[src/rtl/part2.sv]
// Registered ripple-carry adder: WIDTH full-adder cells chained LSB to MSB,
// with sum, carry-out and two's-complement overflow captured in output registers.

module part2_fa (
  input  logic i_a,
  input  logic i_b,
  input  logic i_c,
  output logic o_s,
  output logic o_c
);
  logic w_p;

  assign w_p = i_a ^ i_b;
  assign o_s = w_p ^ i_c;
  assign o_c = (i_a & i_b) | (i_c & w_p);
endmodule

module part2 #(
  parameter int WIDTH = 4
) (
  input  logic             clk,
  input  logic             rst,
  input  logic             in_valid,
  input  logic [WIDTH-1:0] a,
  input  logic [WIDTH-1:0] b,
  input  logic             cin,
  output logic [WIDTH-1:0] s,
  output logic             cout,
  output logic             ovf,
  output logic             out_valid
);
  logic [WIDTH:0]   w_carry;
  logic [WIDTH-1:0] w_sum;

  logic [WIDTH-1:0] r_s;
  logic             r_cout;
  logic             r_ovf;
  logic             r_out_valid;

  assign w_carry[0] = cin;

  for (genvar i = 0; i < WIDTH; i++) begin : g_cell
    part2_fa u_fa (
      .i_a (a[i]),
      .i_b (b[i]),
      .i_c (w_carry[i]),
      .o_s (w_sum[i]),
      .o_c (w_carry[i+1])
    );
  end

  // Result registers hold their value on idle cycles; only out_valid drops.
  always_ff @(posedge clk or posedge rst) begin
    if (rst) begin
      r_s         <= '0;
      r_cout      <= 1'b0;
      r_ovf       <= 1'b0;
      r_out_valid <= 1'b0;
    end else begin
      r_out_valid <= in_valid;
      if (in_valid) begin
        r_s    <= w_sum;
        r_cout <= w_carry[WIDTH];
        r_ovf  <= w_carry[WIDTH-1] ^ w_carry[WIDTH];
      end
    end
  end

  assign s         = r_s;
  assign cout      = r_cout;
  assign ovf       = r_ovf;
  assign out_valid = r_out_valid;
endmodule

[config.mk]
export PLATFORM = asap7
export DESIGN_NAME = part2
export DESIGN_NICKNAME = d
export VERILOG_FILES = /design/src/rtl/part2.sv
export SDC_FILE = /design/constraint.sdc
export NUM_CORES = 1
export LEC_CHECK = 0
export ABC_AREA = 1
export BUFFER_PORTS_ARGS = -buffer_cell BUFx2_ASAP7_75t_R
export CAP_MARGIN = 10
export CORE_AREA = 2 2 6.1 6.3
export CORNER = BC
export DETAILED_ROUTE_END_ITERATION = 16
export DIE_AREA = 0 0 8.1 8.3
export PLACE_DENSITY = 0.76
export SLEW_MARGIN = 10
export SYNTH_ARGS = -nofsm -noshare
export SYNTH_HDL_FRONTEND = slang
export SYNTH_HIERARCHICAL = 1
export SYNTH_MINIMUM_KEEP_SIZE = 0
export SYNTH_SLANG_ARGS = --single-unit
export TNS_END_PERCENT = 20
[constraint.sdc]
# times in ps, capacitances in fF
create_clock -name clk -period 200 [get_ports clk]
set_input_delay 40 -clock clk [delete_from_list [all_inputs] [get_ports clk]]
set_output_delay 40 -clock clk [all_outputs]
set_load 1 [all_outputs]
==> key figures, run 1 <==
Cells and area
  – Fill count: 111
  – Fraction of layout cells with a size suffix above 1: between 50% and 60%
  – Final instance area: roughly 9.1 um2
  – Final Core Density: between 50 and 60%
  – Area occupied by registers: 2.654 um2
  – Area of the multi-input gates: 2.129 um2
  – Fin nets: 91
  – Diode count: 0
  – Non-Filler Instances: 104
  – P&R area growth vs syn: 52.69%

Job
  – Max Cap Violations: 0

Critical path
  – Slowest cell on crit path: FAx1
  – Crit path launch: a[0]
  – Crit Path Max Fanout: 2
  – Delay-heaviest family, CP: adder cells
  – Largest stage delay, worst path: 45 ps
  – Worst reg-to-reg path cell count: 2
  – Reg2Reg Setup Slack: approximately 120 ps
  – CP Data Required Time: 213 ps
  – Reg-to-Reg Start: s[3]
  – Worst Path Buf+Inv: 5
  – Crit-path cells: BUFx6f, FAx1, INVx3, FAx1, INVx3, FAx1, INVx3, FAx1, INVx3, AO21x2
  – Worst flop-to-flop path endpoint: s[3]
  – CP arrival: approximately 210 ps
  – Levels on crit path: 10
  – Crit path capture: s[3]
  – Startpoint types: input port
  – Critical path class: in2reg
  – Critical Path End Type: flip-flop

Clocking
  – Clock Sink Count: 7
  – Clock Root Buffer: BUFx2
  – Clock Path Buffers: 2
  – Num CTS Buffers: 3
  – Clock latency on the worst-skew pair: 27 ps
  – Hold_buf cts: 0
  – # H-tree levels: 1
  – CTS tree: built
  – CTS clk-pin slew, worst paths: between 10 and 15 ps

Routing
  – WL final: 113 um
  – Routed vias: 377
  – DRC viols: 0
  – Wire length per cell: between 1 and 1.5 um
  – Vias per cell: 3.625
  – Violation count after the first detailed-route iteration: 27
  – Final ANT Viol Nets: 0
  – Drt pass-1 iters: 2

Placement
  – Dpl cells: 98
  – IO Port Bufs: 18
  – DP HPWL: 102.7 um
  – DP Area: 8.427 um2
  – Routability Congestion: 0.5046

Floorplan
  – # IOs: 19
  – Die area: ~67 um2
  – Core Region: 16.18 um2
  – Die Y: slightly above 8 um
  – Initial Util: between 30% and 40%
  – Rows: 15
  – Die Span X: 8.100 um

Timing
  – Final Max Slew Viols: 0
  – RSZ-0062 raised after global routing: yes
  – Fmax: 4.990 GHz
  – Worst setup margin: -0.3848 ps
  – Pin slew with the least headroom to its limit: between 40 and 50 ps
  – Fin Clk Skew: 0 ps
  – # setup viols final: 1
  – Slew Limit Headroom: 85.11%
  – Final period util: 100.2%
  – Fin. Hold Viols: 0
  – Minimum clock period: roughly 200 ps

GRT
  – Grt ovf: 0
  – First-pass GRT wire length: 193 um
  – All-layer global routing usage: 2.405%
  – Largest net degree at the start of global routing: 13
  – Vias in the first global route: a little over 400

Synth
  – Yosys warning count: 36
  – Mapped Area: 5.949 um2
  – Register area share after synthesis: 44.61%
  – Synth top cells by count: INVx1, INVx3, DFFASRHQNx1
  – Async S/R FF share, synth: 100.0%
  – Most common flop cell mapped by yosys: DFFASRHQNx1
  – Top post-synthesis cells by area: DFFASRHQNx1, FAx1, INVx3
  – Largest area contributor in the netlist: DFFASRHQNx1
  – Synth top area share: 44.61%
  – FF+latch count, synth: 7
  – Post-Synthesis Cells: 43
  – Distinct cell type count after synthesis: 11
  – Avg Synthesized Cell Area: 0.1383 um2
  – Count leader, synth: INVx1

Min path
  – Worst Hold Class: in2async

Status
  – Failing checks: setup timing
  – Run status: complete, but fails checks

Power and ir drop
  – Worst IR drop on VDD: 3566 uV
  – Leakage: about 4.2 nW
  – Pwr dens: 18,240 nW/um2
  – Pwr Total: around 0.00017 W
-- state kept, by name, summed over array words and instances, names as in the netlist --
signal and cells:
s 4, cout 1, out_valid 1, ovf 1
-- final cells by class --
cell class / count / area share, %
clock buffers: 4 / 3.210
inverters: 17 / 10.75
multi-input cells: 17 / 23.43
flip-flops and latches: 7 / 29.21
well taps: 30 / 9.631
tie cells: 7 / 3.371
repair buffers: 22 / 20.39
-- worst register-to-register path, delay by kind of cell, from the launching register on --
family	cells	stage delay (ps)
AO/OA/AOI/OAI	1	13
AND/OR/NAND/NOR	1	10
flip-flops	1	44
-- worst min-delay path by stage --
stage                   from         to  slack (ps)  cells past startpoint
finish                   rst       s[0]          19                      2
global route             rst       s[0]          20                      2
CTS                      rst       s[0]          19                      2
detailed placement       ovf        ovf          47                      3
global placement         ovf        ovf          46                      3
floorplan           in_valid  out_valid          30                      0
-- cell usage in the layout, fill, tap and decap left out --
cell         Yosys  layout
NAND2x1          1       1
NOR2x1           5       5
INVx3            8       8
BUFx3            0       4
DFFASRHQNx1      7       7
OAI21x1          1       1
BUFx2            0      19
INVx1            9       9
FAx1             4       4
XNOR2x2          1       1
BUFx6f           1       2
AO21x2           5       5
BUFx4f           0       1
TIEHIx1          1       7
-- cell families after synthesis --
kind of cell | share of synthesized area (%)
XOR/XNOR | 2.696
adder cells (fa/ha/maj) | 13.73
other | 0.7353
flip-flops | 44.61
AO/OA/AOI/OAI | 10.54
buffers and inverters | 18.87
AND/OR/NAND/NOR | 8.824
-- metrics by stage --
stage / hold WS [ps] / setup slack, ps / setup TNS, ps
2_1_floorplan: 30.03 / -8.886 / -9.970
3_3_place_gp: 46.44 / -27.70 / -54.92
3_5_place_dp: 46.94 / -30.78 / -65.40
4_1_cts: 19.39 / -2.426 / -2.426
5_1_grt: 20.46 / -4.627 / -4.694
6_report: 19.50 / -0.3848 / -0.3848
-- layer usage --
layer	up-vias	wire length [um]	track usage, %
M1	162	-	-
M2	178	31	3.547
M3	28	46	3.668
M4	9	23	2.280
M5	0	12	2.800
M6	0	0	0
M7	-	0	0
-- repair_timing --
action | CTS | global route
pin swaps | 4 | 4
endpoints found under the setup margin | 1 | 1
setup buffers | 1 | 1
resized for setup | 7 | 1
-- power breakdown --
| part | internal, W | switching, W | total [W] |
|---|---|---|---|
| Combinational | 0.0000337 | 0.0000285 | 0.0000623 |
| Clock | 0.0000263 | 0.0000184 | 0.0000447 |
| Sequential | 0.0000537 | 0.00000505 | 0.0000587 |
(Power assumes the default switching activity.)
==> inputs of run 2 (changes only) <==
- CTS_BUF_LIST: not set -> BUFx8_ASAP7_75t_R BUFx16f_ASAP7_75t_R
==> run 2 against run 1 <==
The flow now finishes without violations. First-iteration DRC count up 3.7%. Worst hold slack lost 3.5 ps. Non-clock buffer count is 1 lower. Sequential share of layout area down 0.60 points. Sequential power barely moved. Clock power grew 100%. Total power up 27%. Critical path depth unchanged. Largest power group is now clock.
==> key figures, run 2 (synthesis gave the netlist of run 1 again) <==
Status
  – Run status: completed

GRT
  – First-pass GRT wire length: 191 um
  – Vias in the first global route: roughly 410
  – Largest net degree at the start of global routing: 13
  – All-layer global routing usage: 2.447%
  – Grt ovf: 0

Timing
  – Fin. Hold Viols: 0
  – Fin Clk Skew: 0 ps
  – Minimum clock period: 198.3 ps
  – Slew Limit Headroom: 85.02%
  – RSZ-0062 raised after global routing: yes
  – # setup viols final: 0
  – Final Max Slew Viols: 0
  – Final period util: between 90% and 100%
  – Smallest hold slack: 15.97 ps
  – Pin slew with the least headroom to its limit: 47.92 ps
  – Fmax: just over 5 GHz

Cells and area
  – Fin nets: 90
  – Commonest non-fill, non-tap cells in the layout: BUFx2, INVx1, INVx3
  – Most common cell after layout, fill and taps aside: BUFx2
  – Fraction of layout cells with a size suffix above 1: 52.05%
  – Final Core Density: 57.30%
  – P&R area growth vs syn: 55.87%
  – Fill count: 110
  – Diode count: 0
  – Largest register FFs: 4

Routing
  – Violation count after the first detailed-route iteration: 28
  – Vias per cell: approximately 3.6
  – Wire length per cell: 1.107 um
  – DRC viols: 0
  – Final ANT Viol Nets: 0
  – Drt pass-1 iters: 2
  – DR WL M4: 22 um
  – WL final: 114 um
  – Routed vias: 373
  – Wl on M2: 33 um
  – DR WL M3: roughly 45 um

Critical path
  – Critical Path End Type: flip-flop
  – Critical path class: in2reg
  – Crit Path Max Fanout: 2
  – Worst Path Buf+Inv: 5
  – Startpoint types: input port
  – Reg2Reg Setup Slack: 121 ps
  – Delay-heaviest family, CP: adder cells
  – CP arrival: ~220 ps
  – Largest stage delay, worst path: around 45 ps
  – Slowest cell on crit path: FAx1
  – CP Data Required Time: 218 ps
  – Reg-to-Reg Start: s[3]
  – Crit-path cells: BUFx6f, FAx1, INVx3, FAx1, INVx3, FAx1, INVx3, FAx1, INVx3, AO21x2
  – Crit path launch: a[0]

Power and ir drop
  – Worst IR drop on VDD: 6632 uV
  – Leakage: about 4.4 nW
  – Pwr dens: 22,640 nW/um2

Floorplan
  – Initial Util: 36.76%
  – Die area: 67.23 um2
  – Die Span X: 8.100 um
  – Die Y: 8.300 um
  – Rows: 15
  – Core Region: 16.18 um2
  – # IOs: 19

Clocking
  – Clock Root Buffer: BUFx8
  – Clock latency on the worst-skew pair: 31 ps
  – Clock Path Buffers: 2
  – # H-tree levels: 1
  – CTS tree: built
  – CTS clk-pin slew, worst paths: about 7.4 ps
  – Clock Sink Count: 7
  – Num CTS Buffers: 3

Job
  – Max Cap Violations: 0

Placement
  – DP HPWL: 102.7 um
  – Routability Congestion: ~0.50
  – IO Port Bufs: 18

Min path
  – Worst Hold Class: in2async
## run 2: path summary, 6_finish.rpt
check	depth (start not counted)	to
hold / removal	2	s[0]
max in group asynchronous	2	out_valid
hold reg to reg	3	ovf
setup / recovery	10	s[3]
setup reg to reg	2	s[3]
min in group clk	1	out_valid
## run 2: per-layer routing
| layer | track usage, % | part of all wire [%] | up-vias |
|---|---|---|---|
| M1 | - | - | 160 |
| M2 | 3.340 | 29 | 182 |
| M3 | 3.435 | 39 | 23 |
| M4 | 2.579 | 19 | 8 |
| M5 | 3.298 | 11 | 0 |
| M6 | 0 | 0 | 0 |
| M7 | 0 | 0 | - |
## run 2: metrics by stage
step	setup slack [ps]	instance area, um2	total power [W]	cells	TNS (ps)
final	1.663	9.273	0.0002100	103	0
after global routing	-2.666	9.273	0.0002175	103	-2.666
after CTS	1.337	8.996	0.0002093	102	0
after detailed placement	-30.78	8.427	0.0001191	98	-65.40
after global placement	-27.70	8.427	0.0001183	98	-54.92
after floorplan	-8.886	6.211	0.00009896	49	-9.970
## run 2: final cells by class
cell class	count	area (um2)	share of cell area (%)
tie cells	7	0.3062	3.302
flip-flops and latches	7	2.654	28.62
multi-input cells	17	2.129	22.96
clock inverters	1	0.04374	0.4717
inverters	17	0.9769	10.53
well taps	30	0.8748	9.434
repair buffers	21	1.764	19.03
clock buffers	3	0.5249	5.660
## run 2: where the power goes
group / leakage, nW / internal [W] / total [W] / switching (W)
Sequential: 0.815 / 0.0000539 / 0.0000589 / 0.00000506
Clock: 0.473 / 0.0000686 / 0.0000897 / 0.0000212
Combinational: 3.11 / 0.0000328 / 0.0000613 / 0.0000285
## run 2: repair_timing
item / 4_1_cts / 5_1_grt
hold buffers: 0 / 0
resized for setup: 0 / 8
setup buffers: 0 / 1
endpoints found under the setup margin: 0 / 1
==> inputs of run 3 (changes only) <==
- BUFFER_PORTS_ARGS: -buffer_cell BUFx2_ASAP7_75t_R -> not set
- DONT_BUFFER_PORTS: not set -> 1
- PLACE_DENSITY: 0.76 -> 0.65
==> run 3 against run 2 <==
Worst hold slack got worse by 12 ps. Via count down 13%. Register-to-register slack hardly changed. Sequential share of layout area rose by 5.2 points. Routed wire length is 11% lower. Cell count fell by 17%.
==> key figures, run 3 (synthesis gave the netlist of run 1 again) <==
Placement
  – DP HPWL: 92.30 um
  – Dpl cells: 81
  – IO Port Bufs: 0
  – DP Area: 7.203 um2
  – DP Worst Slack: -17.73 ps
  – Routability Congestion: 0.4745

Timing
  – Setup total negative slack: 0 ps
  – Fin. Hold Viols: 0
  – Final period util: 92.05%
  – Fin Clk Skew: 0 ps
  – Minimum clock period: 184.1 ps
  – Pin slew with the least headroom to its limit: 47.09 ps
  – Slew Limit Headroom: 85.28%
  – Fmax: 5.432 GHz
  – # setup viols final: 0
  – RSZ-0062 raised after global routing: no
  – Worst setup margin: 15.91 ps
  – Final Max Slew Viols: 0
  – Smallest hold slack: 3.695 ps

Power and ir drop
  – Clock power share: 46.6%
  – Combinational power share: 22.9%
  – Psw: 0.00004858 W
  – Pwr dens: 24,660 nW/um2
  – Leakage: 3.447 nW
  – Int Power: 0.0001448 W
  – Worst IR drop on VDD: about 4300 uV
  – Register share of total power: 30.5%
  – Net Sw Frac: 25.11%

Routing
  – Violation count after the first detailed-route iteration: 23
  – Routed vias: about 320
  – WL final: just over 100 um
  – Drt pass-1 iters: 2
  – Wire length per cell: 1.174 um
  – Vias per cell: 3.756
  – Final ANT Viol Nets: 0
  – DRC viols: 0

Cells and area
  – Diode count: 0
  – Fraction of layout cells with a size suffix above 1: between 30% and 40%
  – Largest register FFs: 4
  – Most common cell after layout, fill and taps aside: INVx1
  – Non-Filler Instances: 86
  – Commonest non-fill, non-tap cells in the layout: INVx1, INVx3, DFFASRHQNx1, TIEHIx1
  – Fin nets: 73
  – Final instance area: 7.844 um2
  – P&R area growth vs syn: 31.85%

Floorplan
  – Die Y: between 8 and 9 um
  – Die Span X: between 8 and 9 um
  – Die area: 67.23 um2
  – Core Region: roughly 16 um2
  – # IOs: 19
  – Initial Util: a little under two fifths
  – Rows: 15

Critical path
  – Critical Path End Type: flip-flop
  – Critical path class: in2reg
  – Startpoint types: input port
  – Crit Path Max Fanout: 2
  – CP Data Required Time: 218 ps
  – Reg-to-Reg Start: ovf
  – Reg2Reg Setup Slack: 120 ps
  – Worst reg-to-reg path cell count: 3
  – CP arrival: 202 ps
  – Worst flop-to-flop path endpoint: ovf

GRT
  – Vias in the first global route: approximately 360
  – Largest net degree at the start of global routing: 13
  – Grt ovf: 0
  – All-layer global routing usage: 2.102%
  – First-pass GRT wire length: ~170 um

Clocking
  – Cts repair resizes: 0
  – Clock Root Buffer: BUFx8
  – Clock Sink Count: 7
  – Clock Path Buffers: 2
  – Clock latency on the worst-skew pair: 31 ps
  – Num CTS Buffers: 3
  – # H-tree levels: 1
  – CTS clk-pin slew, worst paths: 7 ps
  – CTS tree: built

Status
  – Run status: completed

Min path
  – Worst Hold Class: in2async

Job
  – Max Cap Violations: 0
==> run 3: cell types whose count changed in the layout (fill, tap and decap cells not counted) <==
cell,change
BUFx6f,-2
BUFx4f,-1
BUFx2,-14
==> run 3: worst max-delay path, stage by stage <==
cell and delay, ps:
FAx1 20, INVx3 8, FAx1 22, INVx3 8
FAx1 22, INVx3 9, FAx1 36, BUFx3 17
INVx3 4, AO21x2 13
==> run 3: how the worst max path moves through the flow <==
stage | from | endpoint | slack [ps] | cells past startpoint
floorplan | b[0] | s[3] | -9 | 9
global placement | b[0] | s[3] | -16 | 10
detailed placement | b[0] | s[3] | -18 | 10
CTS | b[0] | s[3] | 15 | 10
global route | b[0] | s[3] | 8 | 10
finish | b[0] | s[3] | 16 | 10
==> run 3: power by group through the flow <==
stage,clock network [W],registers (W),logic [W]
CTS,0.0000905,0.0000591,0.0000454
global placement,0,0.0000598,0.0000443
detailed placement,0,0.0000597,0.0000448
floorplan,0,0.0000591,0.0000398
global route,0.0000936,0.0000595,0.0000475
finish,0.0000901,0.0000589,0.0000444
==> run 3: repair_timing <==
| item | 4_1_cts | 5_1_grt |
|---|---|---|
| hold buffers | 1 | 0 |
| hold endpoints to repair | 1 | 0 |
| setup buffers | 0 | 0 |
==> run 3: per-stage QoR <==
stage | total power [W] | utilization [%]
final | 0.0001934 | 48.47
after global routing | 0.0002006 | 48.47
after CTS | 0.0001950 | 48.47
after detailed placement | 0.0001045 | 44.50
after global placement | 0.0001040 | 44.50
after floorplan | 0.00009896 | -
==> run 3: per-layer routing <==
metal | share of wire [%] | routed length (um) | GRT usage, % | vias up
M1 | - | - | - | 126
M2 | 26 | 26 | 2.923 | 159
M3 | 38 | 38 | 3.250 | 24
M4 | 14 | 14 | 1.440 | 14
M5 | 21 | 21 | 3.174 | 0
M6 | 0 | 0 | 0 | 0
M7 | 0 | 0 | 0 | -
==> run 3: cell type report <==
type	instances	area [um2]
clock inverters	1	0.04374
inverters	17	0.9769
fillers	97	8.340
well taps	30	0.8748
flip-flops and latches	7	2.654
tie cells	7	0.3062
clock buffers	3	0.5249
multi-input cells	17	2.129
repair buffers	4	0.3353
